File: config.mk
export PLATFORM = ihp-sg13g2
export DESIGN_NAME = resilient_stage_sched_flat
export DESIGN_NICKNAME = d
export VERILOG_FILES = /design/src/rtl/resilient_stage_sched_if.sv /design/src/rtl/resilient_stage_sched.sv /design/src/flat_wrapper.sv
export SDC_FILE = /design/constraint.sdc
export NUM_CORES = 1
export LEC_CHECK = 0
export ABC_CLOCK_PERIOD_IN_PS = 900
export BUFFER_PORTS_ARGS = -buffer_cell sg13g2_buf_2
export CAP_MARGIN = 20
export CORE_MARGIN = 20
export CORE_UTILIZATION = 25
export DETAILED_ROUTE_END_ITERATION = 12
export GPL_ROUTABILITY_DRIVEN = 0
export PLACE_DENSITY_LB_ADDON = 0.08
export SYNTH_ARGS = -nofsm -noshare
export SYNTH_HDL_FRONTEND = slang
export SYNTH_SLANG_ARGS = --single-unit
export TNS_END_PERCENT = 100
File: constraint.sdc
create_clock -name clk -period 0.9 [get_ports clk]
set_input_delay 0 -clock clk [delete_from_list [all_inputs] [get_ports clk]]
set_output_delay 0 -clock clk [all_outputs]
set_load 0.01 [all_outputs]
File: src/rtl/resilient_stage_sched_if.sv
// Requester, stage and error-counter signals of the resilient stage scheduler.
// Latency: none, wires only.
// Backpressure: req is held by each requester until its done/fail pulse.
interface resilient_stage_sched_if #(
  parameter int N_REQ = 4,
  parameter int CNT_W = 16
);
  logic [N_REQ-1:0] req;
  logic [N_REQ-1:0] gnt;
  logic [N_REQ-1:0] done;
  logic [N_REQ-1:0] fail;
  logic             stage_go;
  logic             stage_sample;
  logic             err0;
  logic             err1;
  logic [CNT_W-1:0] err0_cnt;
  logic [CNT_W-1:0] err1_cnt;

  // Scheduler side
  modport master (
    input  req, err0, err1,
    output gnt, done, fail, stage_go, stage_sample, err0_cnt, err1_cnt
  );

  // Requesters and stage side
  modport slave (
    output req, err0, err1,
    input  gnt, done, fail, stage_go, stage_sample, err0_cnt, err1_cnt
  );
endinterface

File: src/rtl/resilient_stage_sched.sv
// Round-robin scheduler sharing one timing-error-resilient stage; replays on err0/err1.
// Latency: req seen in IDLE at k -> go k+1, sample k+2, done k+3; each error adds 2+PEN.
// Backpressure: requesters hold req until done/fail; optional error counters via SCHED_ERR_CNT_EN.
module resilient_stage_sched #(
  parameter int N_REQ     = 4,
  parameter int ERR0_PEN  = 1,
  parameter int ERR1_PEN  = 4,
  parameter int MAX_RETRY = 3,
  parameter int CNT_W     = 16
) (
  input logic                    clk,
  input logic                    rst,
  resilient_stage_sched_if.master bus
);

  localparam int IW      = (N_REQ > 1) ? $clog2(N_REQ) : 1;
  localparam int RW      = (MAX_RETRY > 0) ? $clog2(MAX_RETRY + 1) : 1;
  localparam int PEN_MAX = (ERR1_PEN > ERR0_PEN) ? ERR1_PEN : ERR0_PEN;
  localparam int PW      = $clog2(PEN_MAX + 1);
  localparam logic [N_REQ-1:0] ONE = N_REQ'(1);

  typedef enum logic [2:0] {IDLE, LAUNCH, SAMPLE, RECOVER, RELEASE} state_t;

  state_t           state, state_nx;
  logic [IW-1:0]    owner, owner_nx;
  logic [IW-1:0]    last_grant, last_nx;
  logic [RW-1:0]    retry, retry_nx;
  logic [PW-1:0]    pen, pen_nx;
  logic             done_set, fail_set;
  logic             err_hit, err1_hit;
  logic             found;
  logic [IW-1:0]    win;
  int               idx;

  logic [N_REQ-1:0] gnt_q, done_q, fail_q;
  logic             go_q, smp_q;

  // Round-robin search starting just after the last new grant
  always_comb begin
    found = 1'b0;
    win   = '0;
    idx   = 0;
    for (int i = 1; i <= N_REQ; i++) begin
      idx = (int'(last_grant) + i) % N_REQ;
      if (!found && bus.req[IW'(idx)]) begin
        found = 1'b1;
        win   = IW'(idx);
      end
    end
  end

  // State register
  always_ff @(posedge clk) begin
    if (rst) state <= IDLE;
    else     state <= state_nx;
  end

  // Next state, retry/penalty bookkeeping and completion decisions
  always_comb begin
    state_nx = state;
    owner_nx = owner;
    last_nx  = last_grant;
    retry_nx = retry;
    pen_nx   = pen;
    done_set = 1'b0;
    fail_set = 1'b0;
    err_hit  = 1'b0;
    err1_hit = 1'b0;
    case (state)
      IDLE: begin
        if (found) begin
          state_nx = LAUNCH;
          owner_nx = win;
          last_nx  = win;
          retry_nx = '0;
        end
      end
      LAUNCH: state_nx = SAMPLE;
      SAMPLE: begin
        // err1 takes precedence when both flags are raised
        err_hit  = bus.err0 | bus.err1;
        err1_hit = bus.err1;
        if (!err_hit) begin
          state_nx = RELEASE;
          done_set = 1'b1;
        end else if (retry == RW'(MAX_RETRY)) begin
          state_nx = RELEASE;
          fail_set = 1'b1;
        end else begin
          state_nx = RECOVER;
          retry_nx = retry + RW'(1);
          pen_nx   = err1_hit ? PW'(ERR1_PEN - 1) : PW'(ERR0_PEN - 1);
        end
      end
      RECOVER: begin
        if (pen == '0) state_nx = LAUNCH;
        else           pen_nx   = pen - PW'(1);
      end
      RELEASE: state_nx = IDLE;
      default: state_nx = IDLE;
    endcase
  end

  // Datapath registers and registered outputs decoded from the next state
  always_ff @(posedge clk) begin
    if (rst) begin
      owner      <= '0;
      last_grant <= IW'(N_REQ - 1);
      retry      <= '0;
      pen        <= '0;
      gnt_q      <= '0;
      done_q     <= '0;
      fail_q     <= '0;
      go_q       <= 1'b0;
      smp_q      <= 1'b0;
    end else begin
      owner      <= owner_nx;
      last_grant <= last_nx;
      retry      <= retry_nx;
      pen        <= pen_nx;
      gnt_q      <= (state_nx != IDLE) ? (ONE << owner_nx) : '0;
      done_q     <= done_set ? (ONE << owner) : '0;
      fail_q     <= fail_set ? (ONE << owner) : '0;
      go_q       <= (state_nx == LAUNCH);
      smp_q      <= (state_nx == SAMPLE);
    end
  end

  assign bus.gnt          = gnt_q;
  assign bus.done         = done_q;
  assign bus.fail         = fail_q;
  assign bus.stage_go     = go_q;
  assign bus.stage_sample = smp_q;

`ifdef SCHED_ERR_CNT_EN
  logic [CNT_W-1:0] e0_cnt, e1_cnt;

  // Saturating error-event counters, bumped on the sample cycle only
  always_ff @(posedge clk) begin
    if (rst) begin
      e0_cnt <= '0;
      e1_cnt <= '0;
    end else begin
      if (err_hit && err1_hit && (e1_cnt != '1))  e1_cnt <= e1_cnt + CNT_W'(1);
      if (err_hit && !err1_hit && (e0_cnt != '1)) e0_cnt <= e0_cnt + CNT_W'(1);
    end
  end

  assign bus.err0_cnt = e0_cnt;
  assign bus.err1_cnt = e1_cnt;
`else
  assign bus.err0_cnt = '0;
  assign bus.err1_cnt = '0;
`endif

endmodule

File: src/flat_wrapper.sv
// flat-port wrapper written by rule: the top's interface ports become plain ports
module resilient_stage_sched_flat 
#(
  parameter int N_REQ     = 4,
  parameter int ERR0_PEN  = 1,
  parameter int ERR1_PEN  = 4,
  parameter int MAX_RETRY = 3,
  parameter int CNT_W     = 16
)
  (clk, rst, bus_req, bus_err0, bus_err1, bus_gnt, bus_done, bus_fail, bus_stage_go, bus_stage_sample, bus_err0_cnt, bus_err1_cnt);
  resilient_stage_sched_if #(.N_REQ(N_REQ), .CNT_W(CNT_W)) bus_i ();
  input logic clk;
  input logic rst;
  input wire logic [$bits(bus_i.req)-1:0] bus_req;
  input wire logic [$bits(bus_i.err0)-1:0] bus_err0;
  input wire logic [$bits(bus_i.err1)-1:0] bus_err1;
  output wire logic [$bits(bus_i.gnt)-1:0] bus_gnt;
  output wire logic [$bits(bus_i.done)-1:0] bus_done;
  output wire logic [$bits(bus_i.fail)-1:0] bus_fail;
  output wire logic [$bits(bus_i.stage_go)-1:0] bus_stage_go;
  output wire logic [$bits(bus_i.stage_sample)-1:0] bus_stage_sample;
  output wire logic [$bits(bus_i.err0_cnt)-1:0] bus_err0_cnt;
  output wire logic [$bits(bus_i.err1_cnt)-1:0] bus_err1_cnt;
  assign bus_i.req = bus_req;
  assign bus_i.err0 = bus_err0;
  assign bus_i.err1 = bus_err1;
  assign bus_gnt = bus_i.gnt;
  assign bus_done = bus_i.done;
  assign bus_fail = bus_i.fail;
  assign bus_stage_go = bus_i.stage_go;
  assign bus_stage_sample = bus_i.stage_sample;
  assign bus_err0_cnt = bus_i.err0_cnt;
  assign bus_err1_cnt = bus_i.err1_cnt;
  resilient_stage_sched #(.N_REQ(N_REQ), .ERR0_PEN(ERR0_PEN), .ERR1_PEN(ERR1_PEN), .MAX_RETRY(MAX_RETRY), .CNT_W(CNT_W)) u_core (.clk(clk), .rst(rst), .bus(bus_i));
endmodule
==> results of run 1 <==
==> state kept, by name, summed over array words and instances (netlist names) <==
register	flops
u_core.pen	3
u_core.bus.done	4
u_core.bus.gnt	4
u_core.retry	2
u_core.bus.stage_go	1
u_core.bus.fail	4
u_core.bus.stage_sample	1
u_core.last_grant	2
u_core.owner	2
u_core.state	3
==> per-layer routing <==
metal	GRT usage, %	vias up	routed length, um
Metal5	0	-	0
Metal4	0	0	64
Metal3	5.60	19	2110
Metal2	9.52	469	2900
Metal1	-	637	-
==> power groups by stage <==
stage	Combinational, mW	Clock, mW	Sequential [mW]
5_1_grt	0.536	0.550	1.75
3_5_place_dp	0.419	0	1.76
4_1_cts	0.445	0.505	1.74
3_3_place_gp	0.417	0	1.76
6_report	0.474	0.478	1.74
2_1_floorplan	0.290	0	1.76
==> critical path: stages (launching register included) <==
cell,delay (ns)
sg13g2_dfrbpq_2,0.21
sg13g2_or3_1,0.16
sg13g2_or2_2,0.16
sg13g2_nand3b_1,0.13
sg13g2_buf_2,0.10
sg13g2_nand3_1,0.04
==> final timing paths <==
check                                     start              endpoint  cells after the start
worst max-delay path            u_core.state[2]  u_core.last_grant[1]                      5
worst min-delay path                   bus_err1         u_core.pen[0]                      3
worst max register to register  u_core.state[2]  u_core.last_grant[1]                      5
worst min register to register    u_core.pen[2]         u_core.pen[2]                      2
==> layout make-up <==
type / instances / area, um2
Fill cell: 643 / 6120
Clock inverter: 2 / 10.9
Inverter: 7 / 38.1
Clock buffer: 5 / 72.6
Sequential cell: 26 / 1280
Tie cell: 58 / 421
Timing Repair Buffer: 58 / 488
Multi-Input combinational cell: 89 / 913
==> through the flow <==
step | instance area, um2 | hold WS [ns] | std cells
global placement | 2990 | 0.231 | 226
floorplan | 2880 | 0.120 | 214
finish | 3230 | 0.0489 | 245
CTS | 3150 | 0.0387 | 239
global route | 3230 | 0.0378 | 245
detailed placement | 2990 | 0.229 | 226
==> what timing repair did <==
action | 4_1_cts | 5_1_grt
gates resized for setup | 6 | 8
endpoints found under the hold margin | 0 | 0
setup buffers | 7 | 6
endpoints found under the setup margin | 13 | 17
pin swaps | 7 | 13
==> cell families (layout without fill, tap and decap cells) <==
| logic type | Yosys count | in the layout | synth area share (%) |
|---|---|---|---|
| compound gates | 22 | 22 | 9.45 |
| simple gates | 65 | 65 | 24.6 |
| flops | 26 | 26 | 51.5 |
| other cells | 2 | 58 | 0.587 |
| buf+inv | 41 | 72 | 12.5 |
| mux | 2 | 2 | 1.47 |
==> layout by cell type (no fill, tap or decap), drive strengths merged <==
cell    count
a21o        3
a21oi      10
a221oi      3
a22oi       4
and2        2
and3        2
buf        63
dfrbpq     26
inv         9
mux2        2
nand2       8
nand2b      7
nand3       4
nand3b      7
nand4       1
nor2       14
nor2b       4
nor3        6
nor4        3
o21ai       2
or2         5
or3         2
tiehi      26
tielo      32
==> metrics.log, run 1 <==
[metrics] run status: finished with violations
[metrics] failing checks: setup timing
[metrics] initial cell density of the core: 26.5%
[metrics] ranking of synthesized cells by instance count: 32 x sg13g2_buf_1, 26 x sg13g2_dfrbpq_1, 14 x sg13g2_nor2_1
[metrics] number of pins exceeding their max-slew limit in the final report: 0
[metrics] VDD IR-drop max: approximately 7500 uV
[metrics] crit path capture type: flop
[metrics] grt ovf: 0
[metrics] number of vias after detailed routing: 1125
[metrics] final HPWL from detailed placement: between 4000 and 5000 um
[metrics] Setup-failing EPs final: 1
[metrics] number of buffers created by CTS: 5
[metrics] number of violations of the max-capacitance limit: 0
[metrics] post-route DRC violation count: 0
[metrics] TritonCTS clock tree: done
[metrics] antenna diode instance count: 0
[metrics] Clk network pwr share: approximately 18%
[metrics] final total power: around 2.7 mW
[metrics] Buffers on Ports: 21
[metrics] routed vias/inst: 4.59
[metrics] Critical Path RT: 0.98 ns
[metrics] Horiz. Die Dim: between 100 and 150 um
[metrics] wire length of the first global-routing pass: just under 8000 um
[metrics] Die Y: around 140 um
[metrics] number of buffers on the longest clock path: 2
[metrics] unrepaired setup endpoints after global routing: yes
[metrics] power density over the cells: approximately 840 mW/mm2
[metrics] synthesized area per cell: 15.7 um2
[metrics] root cell of the clock tree: sg13g2_buf_4
[metrics] sinks on the clock net: 26
[metrics] share of the core filled with cells: between 30% and 40%
[metrics] fraction of layout cells with a size suffix above 1: between 10% and 20%
[metrics] most frequent cell after synthesis: sg13g2_buf_1
[metrics] drt first pass iters: 4
[metrics] largest fanout of any net on the critical path: 6
[metrics] portion of total power attributed to combinational logic: between 10% and 20%
[metrics] total wirelength of the detailed-routed design: roughly 5100 um
[metrics] signal arrival time at the worst endpoint: 1.00 ns
[metrics] post-placement worst setup slack: -0.0709 ns
[metrics] Least-Margin Pin Slew: slightly below 0.2 ns
[metrics] share of the synthesized area in the top cell type: 51.5%
[metrics] switching power as a share of total power: 21.1%
[metrics] via count of the first global-routing pass: approximately 1.2k
[metrics] pin count of the biggest net entering global routing: 9
[metrics] number of max-fanout violations in the final report: 0
[metrics] aggregate global-route resource usage: under 10%
[metrics] Area Growth Syn to Fin: 30.4%
[metrics] cell count after synthesis: between 150 and 200
[metrics] sequential fraction of the synthesis area: between 50% and 60%
[metrics] count of routing violations after the opening detailed-route iteration: 48
[metrics] hold violation total from the final report: 0
[metrics] Yosys top cell by area: sg13g2_dfrbpq_1
[metrics] netlist area before placement: 0.00247 mm2
[metrics] Yosys Warn Count: 1
[metrics] H-Tree Level Count: 2
[metrics] Crit Path Category: reg -> reg
[metrics] average routed wire per standard cell: 20.7 um
[metrics] #FFs+latches synth: 26
[metrics] final net count: 253
[metrics] min-delay worst type: in -> reg
[metrics] ratio of final minimum period to clock period: 102%
[metrics] leading register cell type out of synthesis: sg13g2_dfrbpq_1
[metrics] setup slack of the critical path after layout: -0.0137 ns
[metrics] area of the die: between 0.015 and 0.02 mm2
[metrics] IO Pins: 54
[metrics] number of unique standard cell types used by synthesis: 27
[metrics] number of buffers inserted by hold repair at cts: 0
[metrics] post-route antenna net violation count: 0
[metrics] leakage dissipation: roughly 390 nW
[metrics] source-to-sink clock delay at the later pin of the worst-skew pair: around 0.2 ns
[metrics] highest achievable clock rate: about 1100 MHz
[metrics] Slew Limit Headroom: 92.3%
[metrics] share of power burned in registers: about two thirds
[metrics] Reg2Reg Setup Slack: -0.01 ns
[metrics] clock transition at the registers of the reported paths: ~0.05 ns
[metrics] switching power: approximately 0.57 mW
[metrics] post-layout min period: approximately 0.9 ns
[metrics] antenna violations before repair: 0
[metrics] internal power contribution: between 2 and 2.5 mW
[metrics] number of well taps: 0
[metrics] worst setup skew after layout: 0.00837 ns
[metrics] largest cells by area after synthesis: sg13g2_dfrbpq_1 51%, sg13g2_buf_1 9.4%, sg13g2_nor2_1 4.1%
[metrics] Std-Cell Rows: 25
[metrics] startpoint kind of the worst setup timing path: flop
[metrics] core region area: 0.00934 mm2
[metrics] sum of negative setup slack: -0.0137 ns
No activity file was read; power rests on OpenSTA's default activity.
==> inputs of run 2 (changes only) <==
Settings changed: CELL_PAD_IN_SITES_DETAIL_PLACEMENT set to 0, CELL_PAD_IN_SITES_GLOBAL_PLACEMENT set to 1.
==> run 2 against run 1 <==
Against the previous run:
- register-to-register slack is essentially flat
- clock-buffer cell count unchanged
- critical path depth grew 1
- via count shrank 1.3%
- the flow still finishes with violations (setup timing)
==> metrics.log, run 2 (same netlist as run 1, synthesis figures left out) <==
[metrics] run status: finished with violations
[metrics] failing checks: setup timing
[metrics] Die Y: 139 um (unchanged)
[metrics] total wirelength of the detailed-routed design: 5090 um (+0.32%)
[metrics] number of buffers on the longest clock path: 2 (unchanged)
[metrics] number of pins exceeding their max-slew limit in the final report: 0 (unchanged)
[metrics] post-route antenna net violation count: 0 (unchanged)
[metrics] fraction of layout cells with a size suffix above 1: 19.6% (+0.82 points)
[metrics] Critical Path RT: 0.97 ns (about the same)
[metrics] Clk network pwr share: 17.5% (-0.2 points)
[metrics] Metal4 wire length: 36 um (-44%)
[metrics] H-Tree Level Count: 2 (unchanged)
[metrics] number of vias after detailed routing: 1110 (-1.3%)
[metrics] leading cell types in the layout, fill and taps excluded: 32 x sg13g2_tielo, 28 x sg13g2_buf_1, 27 x sg13g2_buf_2
[metrics] final net count: 253 (unchanged)
[metrics] switching power as a share of total power: 20.9% (-0.23 points)
[metrics] Final Instance Area: 0.00322 mm2 (-0.17%)
[metrics] grt ovf: 0 (unchanged)
[metrics] largest fanout of any net on the critical path: 6 (unchanged)
[metrics] IO Pins: 54 (unchanged)
[metrics] share of power burned in registers: 64.6% (about the same)
[metrics] post-layout min period: 0.910 ns (-0.00406 ns)
[metrics] unrepaired setup endpoints after global routing: yes
[metrics] min-delay worst type: in -> reg
[metrics] aggregate global-route resource usage: 3.71% (+0.052 points)
[metrics] TritonCTS clock tree: done
[metrics] Metal2 layer wirelength in the final routing: 2800 um (-3.3%)
[metrics] post-route DRC violation count: 0 (unchanged)
[metrics] number of violations of the max-capacitance limit: 0 (unchanged)
[metrics] antenna diode instance count: 0 (unchanged)
[metrics] power density over the cells: 836 mW/mm2 (about the same)
[metrics] internal power contribution: 2.13 mW (+0.22%)
[metrics] pin count of the biggest net entering global routing: 9 (unchanged)
[metrics] switching power: 0.563 mW (-1.2%)
[metrics] antenna violations before repair: 0 (unchanged)
[metrics] Least-Margin Pin Slew: 0.209 ns (+0.0153 ns)
[metrics] startpoint kind of the worst setup timing path: flop
[metrics] portion of total power attributed to combinational logic: 17.9% (+0.3 points)
[metrics] count of routing violations after the opening detailed-route iteration: 26 (-46%)
[metrics] Crit Path Category: reg -> reg
[metrics] Horiz. Die Dim: 139 um (unchanged)
[metrics] hold violation total from the final report: 0 (unchanged)
[metrics] wire length of the first global-routing pass: 7850 um (+1.4%)
[metrics] Buffers on Ports: 21 (unchanged)
[metrics] core region area: 0.00934 mm2 (unchanged)
[metrics] Slew Limit Headroom: 91.7% (-0.61 points)
[metrics] Metal3 routed wirelength: 2250 um (+6.6%)
[metrics] Area Growth Syn to Fin: 30.1%
[metrics] crit path capture type: flop
[metrics] number of max-fanout violations in the final report: 0 (unchanged)
[metrics] VDD IR-drop max: 5500 uV (-27%)
[metrics] average routed wire per standard cell: 20.8 um (+0.32%)
[metrics] number of fill cells: 648 (+0.78%)
[metrics] sinks on the clock net: 26 (unchanged)
[metrics] area of the die: 0.0195 mm2 (unchanged)
[metrics] final HPWL from detailed placement: 4080 um (-0.88%)
[metrics] leakage dissipation: 387 nW (about the same)
[metrics] highest achievable clock rate: 1100 MHz (+0.45%)
[metrics] Setup-failing EPs final: 2 (+1)
[metrics] post-detailed-placement cell area: 0.00300 mm2 (+0.18%)
[metrics] routed vias/inst: 4.53 (-1.3%)
[metrics] post-placement worst setup slack: -0.0932 ns (-0.0223 ns)
[metrics] initial cell density of the core: 26.5% (unchanged)
[metrics] root cell of the clock tree: sg13g2_buf_4
[metrics] Std-Cell Rows: 25 (unchanged)
[metrics] number of well taps: 0 (unchanged)
[metrics] signal arrival time at the worst endpoint: 0.98 ns (-0.02 ns)
[metrics] clock transition at the registers of the reported paths: 0.05 ns (about the same)
[metrics] ratio of final minimum period to clock period: 101% (-0.45 points)
[metrics] drt first pass iters: 4 (unchanged)
[metrics] via count of the first global-routing pass: 1206 (+0.42%)
[metrics] number of buffers created by CTS: 5 (unchanged)
[metrics] source-to-sink clock delay at the later pin of the worst-skew pair: 0.20 ns (about the same)
[metrics] setup slack of the critical path after layout: -0.00960 ns (+0.00406 ns)
[metrics] worst setup skew after layout: 0.00834 ns (-0.0000294 ns)
[metrics] commonest non-fill, non-tap cell in the layout: sg13g2_tielo
-- run 2: area by class of cell --
type	instances	area, um2	area share [%]
clock buffer	5	72.6	2.25
clock inverter	2	10.9	0.338
inverter	7	38.1	1.18
multi-input combinational	89	905	28.1
sequential	26	1280	39.8
tie	58	421	13.1
timing repair buffer	58	492	15.3
-- run 2: metal layers --
| metal | track usage [%] | vias to the layer above | share of wire (%) |
|---|---|---|---|
| Metal5 | 0 | - | 0 |
| Metal4 | 0 | 0 | 0.71 |
| Metal3 | 5.94 | 8 | 44 |
| Metal2 | 9.30 | 464 | 55 |
| Metal1 | - | 638 | - |
-- run 2: final timing paths --
path / to / slack, ns / from / cells past startpoint
worst min-delay path: u_core.pen[0] / 0.04 / bus_err1 / 3
worst max register to register: u_core.retry[0] / -0.01 / u_core.state[2] / 6
worst max-delay path: u_core.retry[0] / -0.01 / u_core.state[2] / 6
worst min register to register: u_core.pen[2] / 0.30 / u_core.pen[2] / 2
-- run 2: worst max-delay path: stages, from the launching register on --
cell,delay (ns)
sg13g2_dfrbpq_2,0.22
sg13g2_or3_1,0.16
sg13g2_or2_2,0.14
sg13g2_buf_4,0.08
sg13g2_buf_2,0.07
sg13g2_nand3b_1,0.05
sg13g2_a21oi_1,0.07
-- run 2: timing repair --
action | CTS | global route
endpoints found under the setup margin | 18 | 17
gates resized for setup | 6 | 9
setup buffers | 9 | 2
pin swaps | 9 | 11
hold buffers | 0 | 0
-- run 2: power groups by stage --
stage,combinational (mW),clock [mW],sequential [mW]
after floorplan,0.290,0,1.76
after global placement,0.415,0,1.76
after detailed placement,0.415,0,1.76
after CTS,0.456,0.501,1.74
after global routing,0.543,0.535,1.75
final,0.482,0.472,1.74
-- run 2: stage by stage --
| stage | power, mW | util (%) | std cells | hold slack [ns] | setup TNS (ns) |
|---|---|---|---|---|---|
| after floorplan | 2.05 | - | 214 | 0.120 | 0 |
| after global placement | 2.17 | 32.1 | 227 | 0.231 | -0.456 |
| after detailed placement | 2.17 | 32.1 | 227 | 0.229 | -0.504 |
| after CTS | 2.69 | 34.0 | 243 | 0.0297 | -0.0285 |
| after global routing | 2.82 | 34.5 | 245 | 0.0403 | -0.571 |
| final | 2.69 | 34.5 | 245 | 0.0397 | -0.0172 |
==> inputs of run 3 (changes only) <==
Settings changed: CTS_CLUSTER_SIZE set to 8, PLACE_DENSITY_LB_ADDON 0.08 to 0.1.
==> run 3 against run 2 <==
Against the previous run:
- wire length down 2.1%
- core utilization up 0.31 points
- clock-buffer cell count unchanged
- sequential cell count unchanged
- critical endpoint is now u_core.owner[1]
- global-route usage down 0.098 points
- largest cell class unchanged
- clock power down 3%
- largest power group unchanged
- the run still ends with setup timing unresolved
- worst hold slack better by 0.031 ns
- fmax about the same
- register-to-register slack about the same
- first-iteration DRC count up 50%
- clock skew down 0.0024 ns
- combinational power up 1%
==> metrics.log, run 3 (same netlist as run 1, synthesis figures left out) <==
[metrics] run status: finished with violations
[metrics] failing checks: setup timing
[metrics] aggregate global-route resource usage: 3.61% (-0.098 points)
[metrics] VDD IR-drop max: 4660 uV (-15%)
[metrics] Std-Cell Rows: 25 (unchanged)
[metrics] pin count of the biggest net entering global routing: 9 (unchanged)
[metrics] antenna diode instance count: 0 (unchanged)
[metrics] Reg2Reg Setup Slack: -0.009 ns (about the same)
[metrics] worst hold path depth: 3 (unchanged)
[metrics] signal arrival time at the worst endpoint: 0.98 ns (about the same)
[metrics] antenna violations before repair: 0 (unchanged)
[metrics] portion of total power attributed to combinational logic: 18.1% (+0.2 points)
[metrics] unrepaired setup endpoints after global routing: yes
[metrics] Die Y: 139 um (unchanged)
[metrics] ratio of final minimum period to clock period: 101% (about the same)
[metrics] hold violation total from the final report: 0 (unchanged)
[metrics] Crit Path Category: reg -> reg
[metrics] grt ovf: 0 (unchanged)
[metrics] share of power burned in registers: 64.8% (+0.2 points)
[metrics] TritonCTS clock tree: done
[metrics] switching power as a share of total power: 20.7% (-0.22 points)
[metrics] R2R depth: 6 (unchanged)
[metrics] master of the slowest instance on the critical path: sg13g2_dfrbpq_2
[metrics] power density over the cells: 827 mW/mm2 (-1.1%)
[metrics] number of buffers on the longest clock path: 2 (unchanged)
[metrics] sum of negative setup slack: -0.0170 ns (+0.000164 ns)
[metrics] worst setup skew after layout: 0.00592 ns (-0.00243 ns)
[metrics] Metal3 routed wirelength: 2230 um (-0.71%)
[metrics] Setup-failing EPs final: 3 (+1)
[metrics] Buffers on Ports: 21 (unchanged)
[metrics] Area Growth Syn to Fin: 31.3%
[metrics] sinks on the clock net: 26 (unchanged)
[metrics] post-route antenna net violation count: 0 (unchanged)
[metrics] source-to-sink clock delay at the later pin of the worst-skew pair: 0.19 ns (about the same)
[metrics] number of buffers created by CTS: 5 (unchanged)
[metrics] final HPWL from detailed placement: 4080 um (about the same)
[metrics] number of vias after detailed routing: 1141 (+2.8%)
[metrics] largest fanout of any net on the critical path: 6 (unchanged)
[metrics] H-Tree Level Count: 2 (unchanged)
[metrics] via count of the first global-routing pass: 1231 (+2.1%)
[metrics] area of the die: 0.0195 mm2 (unchanged)
[metrics] internal power contribution: 2.13 mW (+0.12%)
[metrics] storage element area: 0.00128 mm2 (+0.14%)
[metrics] Metal2 layer wirelength in the final routing: 2710 um (-3.4%)
[metrics] initial cell density of the core: 26.5% (unchanged)
[metrics] switching power: 0.556 mW (-1.2%)
[metrics] Least-Margin Pin Slew: 0.198 ns (-0.0106 ns)
[metrics] number of pins exceeding their max-slew limit in the final report: 0 (unchanged)
[metrics] worst stage delay on the critical path: 0.22 ns (about the same)
[metrics] number of well taps: 0 (unchanged)
[metrics] highest achievable clock rate: 1100 MHz (about the same)
[metrics] Metal4 wire length: 41 um (+14%)
[metrics] post-route DRC violation count: 0 (unchanged)
[metrics] fraction of layout cells with a size suffix above 1: 20.7% (+1.1 points)
[metrics] wire length of the first global-routing pass: 7660 um (-2.4%)
[metrics] setup slack of the critical path after layout: -0.00947 ns (+0.000130 ns)
[metrics] Multi-input gate area: 936 um2 (+3.4%)
[metrics] Clk network pwr share: 17.1% (-0.4 points)
[metrics] clock transition at the registers of the reported paths: 0.05 ns (about the same)
[metrics] post-placement worst setup slack: -0.0828 ns (+0.0104 ns)
[metrics] Critical Path RT: 0.98 ns (about the same)
[metrics] series of cell instances along the critical path: or3_1 -> or2_2 -> buf_2 -> buf_1 -> nand2_1 -> a21oi_1
[metrics] leakage dissipation: 387 nW (+0.18%)
[metrics] root cell of the clock tree: sg13g2_buf_4
[metrics] number of fill cells: 630 (-2.8%)
[metrics] core region area: 0.00934 mm2 (unchanged)
[metrics] drt first pass iters: 4 (unchanged)
[metrics] IO Pins: 54 (unchanged)
[metrics] count of routing violations after the opening detailed-route iteration: 39 (+50%)
[metrics] Horiz. Die Dim: 139 um (unchanged)
[metrics] min-delay worst type: in -> reg
[metrics] routed vias/inst: 4.64 (+2.4%)
[metrics] startpoint kind of the worst setup timing path: flop
[metrics] final net count: 254 (+0.40%)
[metrics] number of max-fanout violations in the final report: 0 (unchanged)
[metrics] total wirelength of the detailed-routed design: 4980 um (-2.1%)
[metrics] average routed wire per standard cell: 20.3 um (-2.5%)
[metrics] post-layout min period: 0.909 ns (-0.000130 ns)
[metrics] crit path capture type: flop
[metrics] final total power: 2.69 mW (-0.16%)
[metrics] leading cell types in the layout, fill and taps excluded: 32 x sg13g2_tielo, 32 x sg13g2_buf_1, 26 x sg13g2_tiehi
[metrics] number of violations of the max-capacitance limit: 0 (unchanged)
[metrics] Slew Limit Headroom: 92.1% (+0.42 points)
run 3: changes by cell type in the layout (fill, tap and decap cells not counted), sizes merged:
cell  previous run  this run
buf             63        64
run 3: power by group through the flow:
stage	clock network (mW)	registers, mW	logic, mW
2_1_floorplan	0	1.76	0.290
3_3_place_gp	0	1.75	0.442
3_5_place_dp	0	1.76	0.440
4_1_cts	0.491	1.74	0.458
5_1_grt	0.533	1.75	0.556
6_report	0.458	1.74	0.487
run 3: cell type report:
type	count	share of cell area (%)
inverter	7	1.17
multi-input combinational	89	28.8
timing repair buffer	59	15.0
clock buffer	5	2.23
tie	58	13.0
sequential	26	39.5
clock inverter	2	0.335
run 3: repair_timing:
action,CTS,global route
gates resized for setup,8,12
pin swaps,6,12
endpoints found under the setup margin,15,22
setup buffers,2,3
hold buffers,0,0
run 3: layer usage:
metal,GRT usage (%),share of wire (%),vias to the layer above
Metal5,0,0,-
Metal4,0,0.82,0
Metal3,6.32,45,12
Metal2,8.34,54,489
Metal1,-,-,640
run 3: path summary, 6_finish.rpt:
check	startpoint	end
hold / removal	bus_err1	u_core.pen[0]
hold reg to reg	u_core.pen[2]	u_core.pen[2]
setup / recovery	u_core.state[0]	u_core.owner[1]
setup reg to reg	u_core.state[0]	u_core.owner[1]
run 3: stage by stage:
stage / utilization [%] / area [um2] / std cells / hold WS, ns
2_1_floorplan: - / 2880 / 214 / 0.120
3_3_place_gp: 32.7 / 3060 / 234 / 0.230
3_5_place_dp: 32.7 / 3060 / 234 / 0.229
4_1_cts: 34.0 / 3180 / 243 / 0.0495
5_1_grt: 34.8 / 3250 / 246 / 0.0696
6_report: 34.8 / 3250 / 246 / 0.0702
run 3: critical path: cells and delay by family (launching register included):
kind | cells | cell delay (ns)
and+or+nand+nor | 3 | 0.35
buffers and inverters | 2 | 0.17
DFF | 1 | 0.22
AOI/OAI and AO/OA | 1 | 0.06
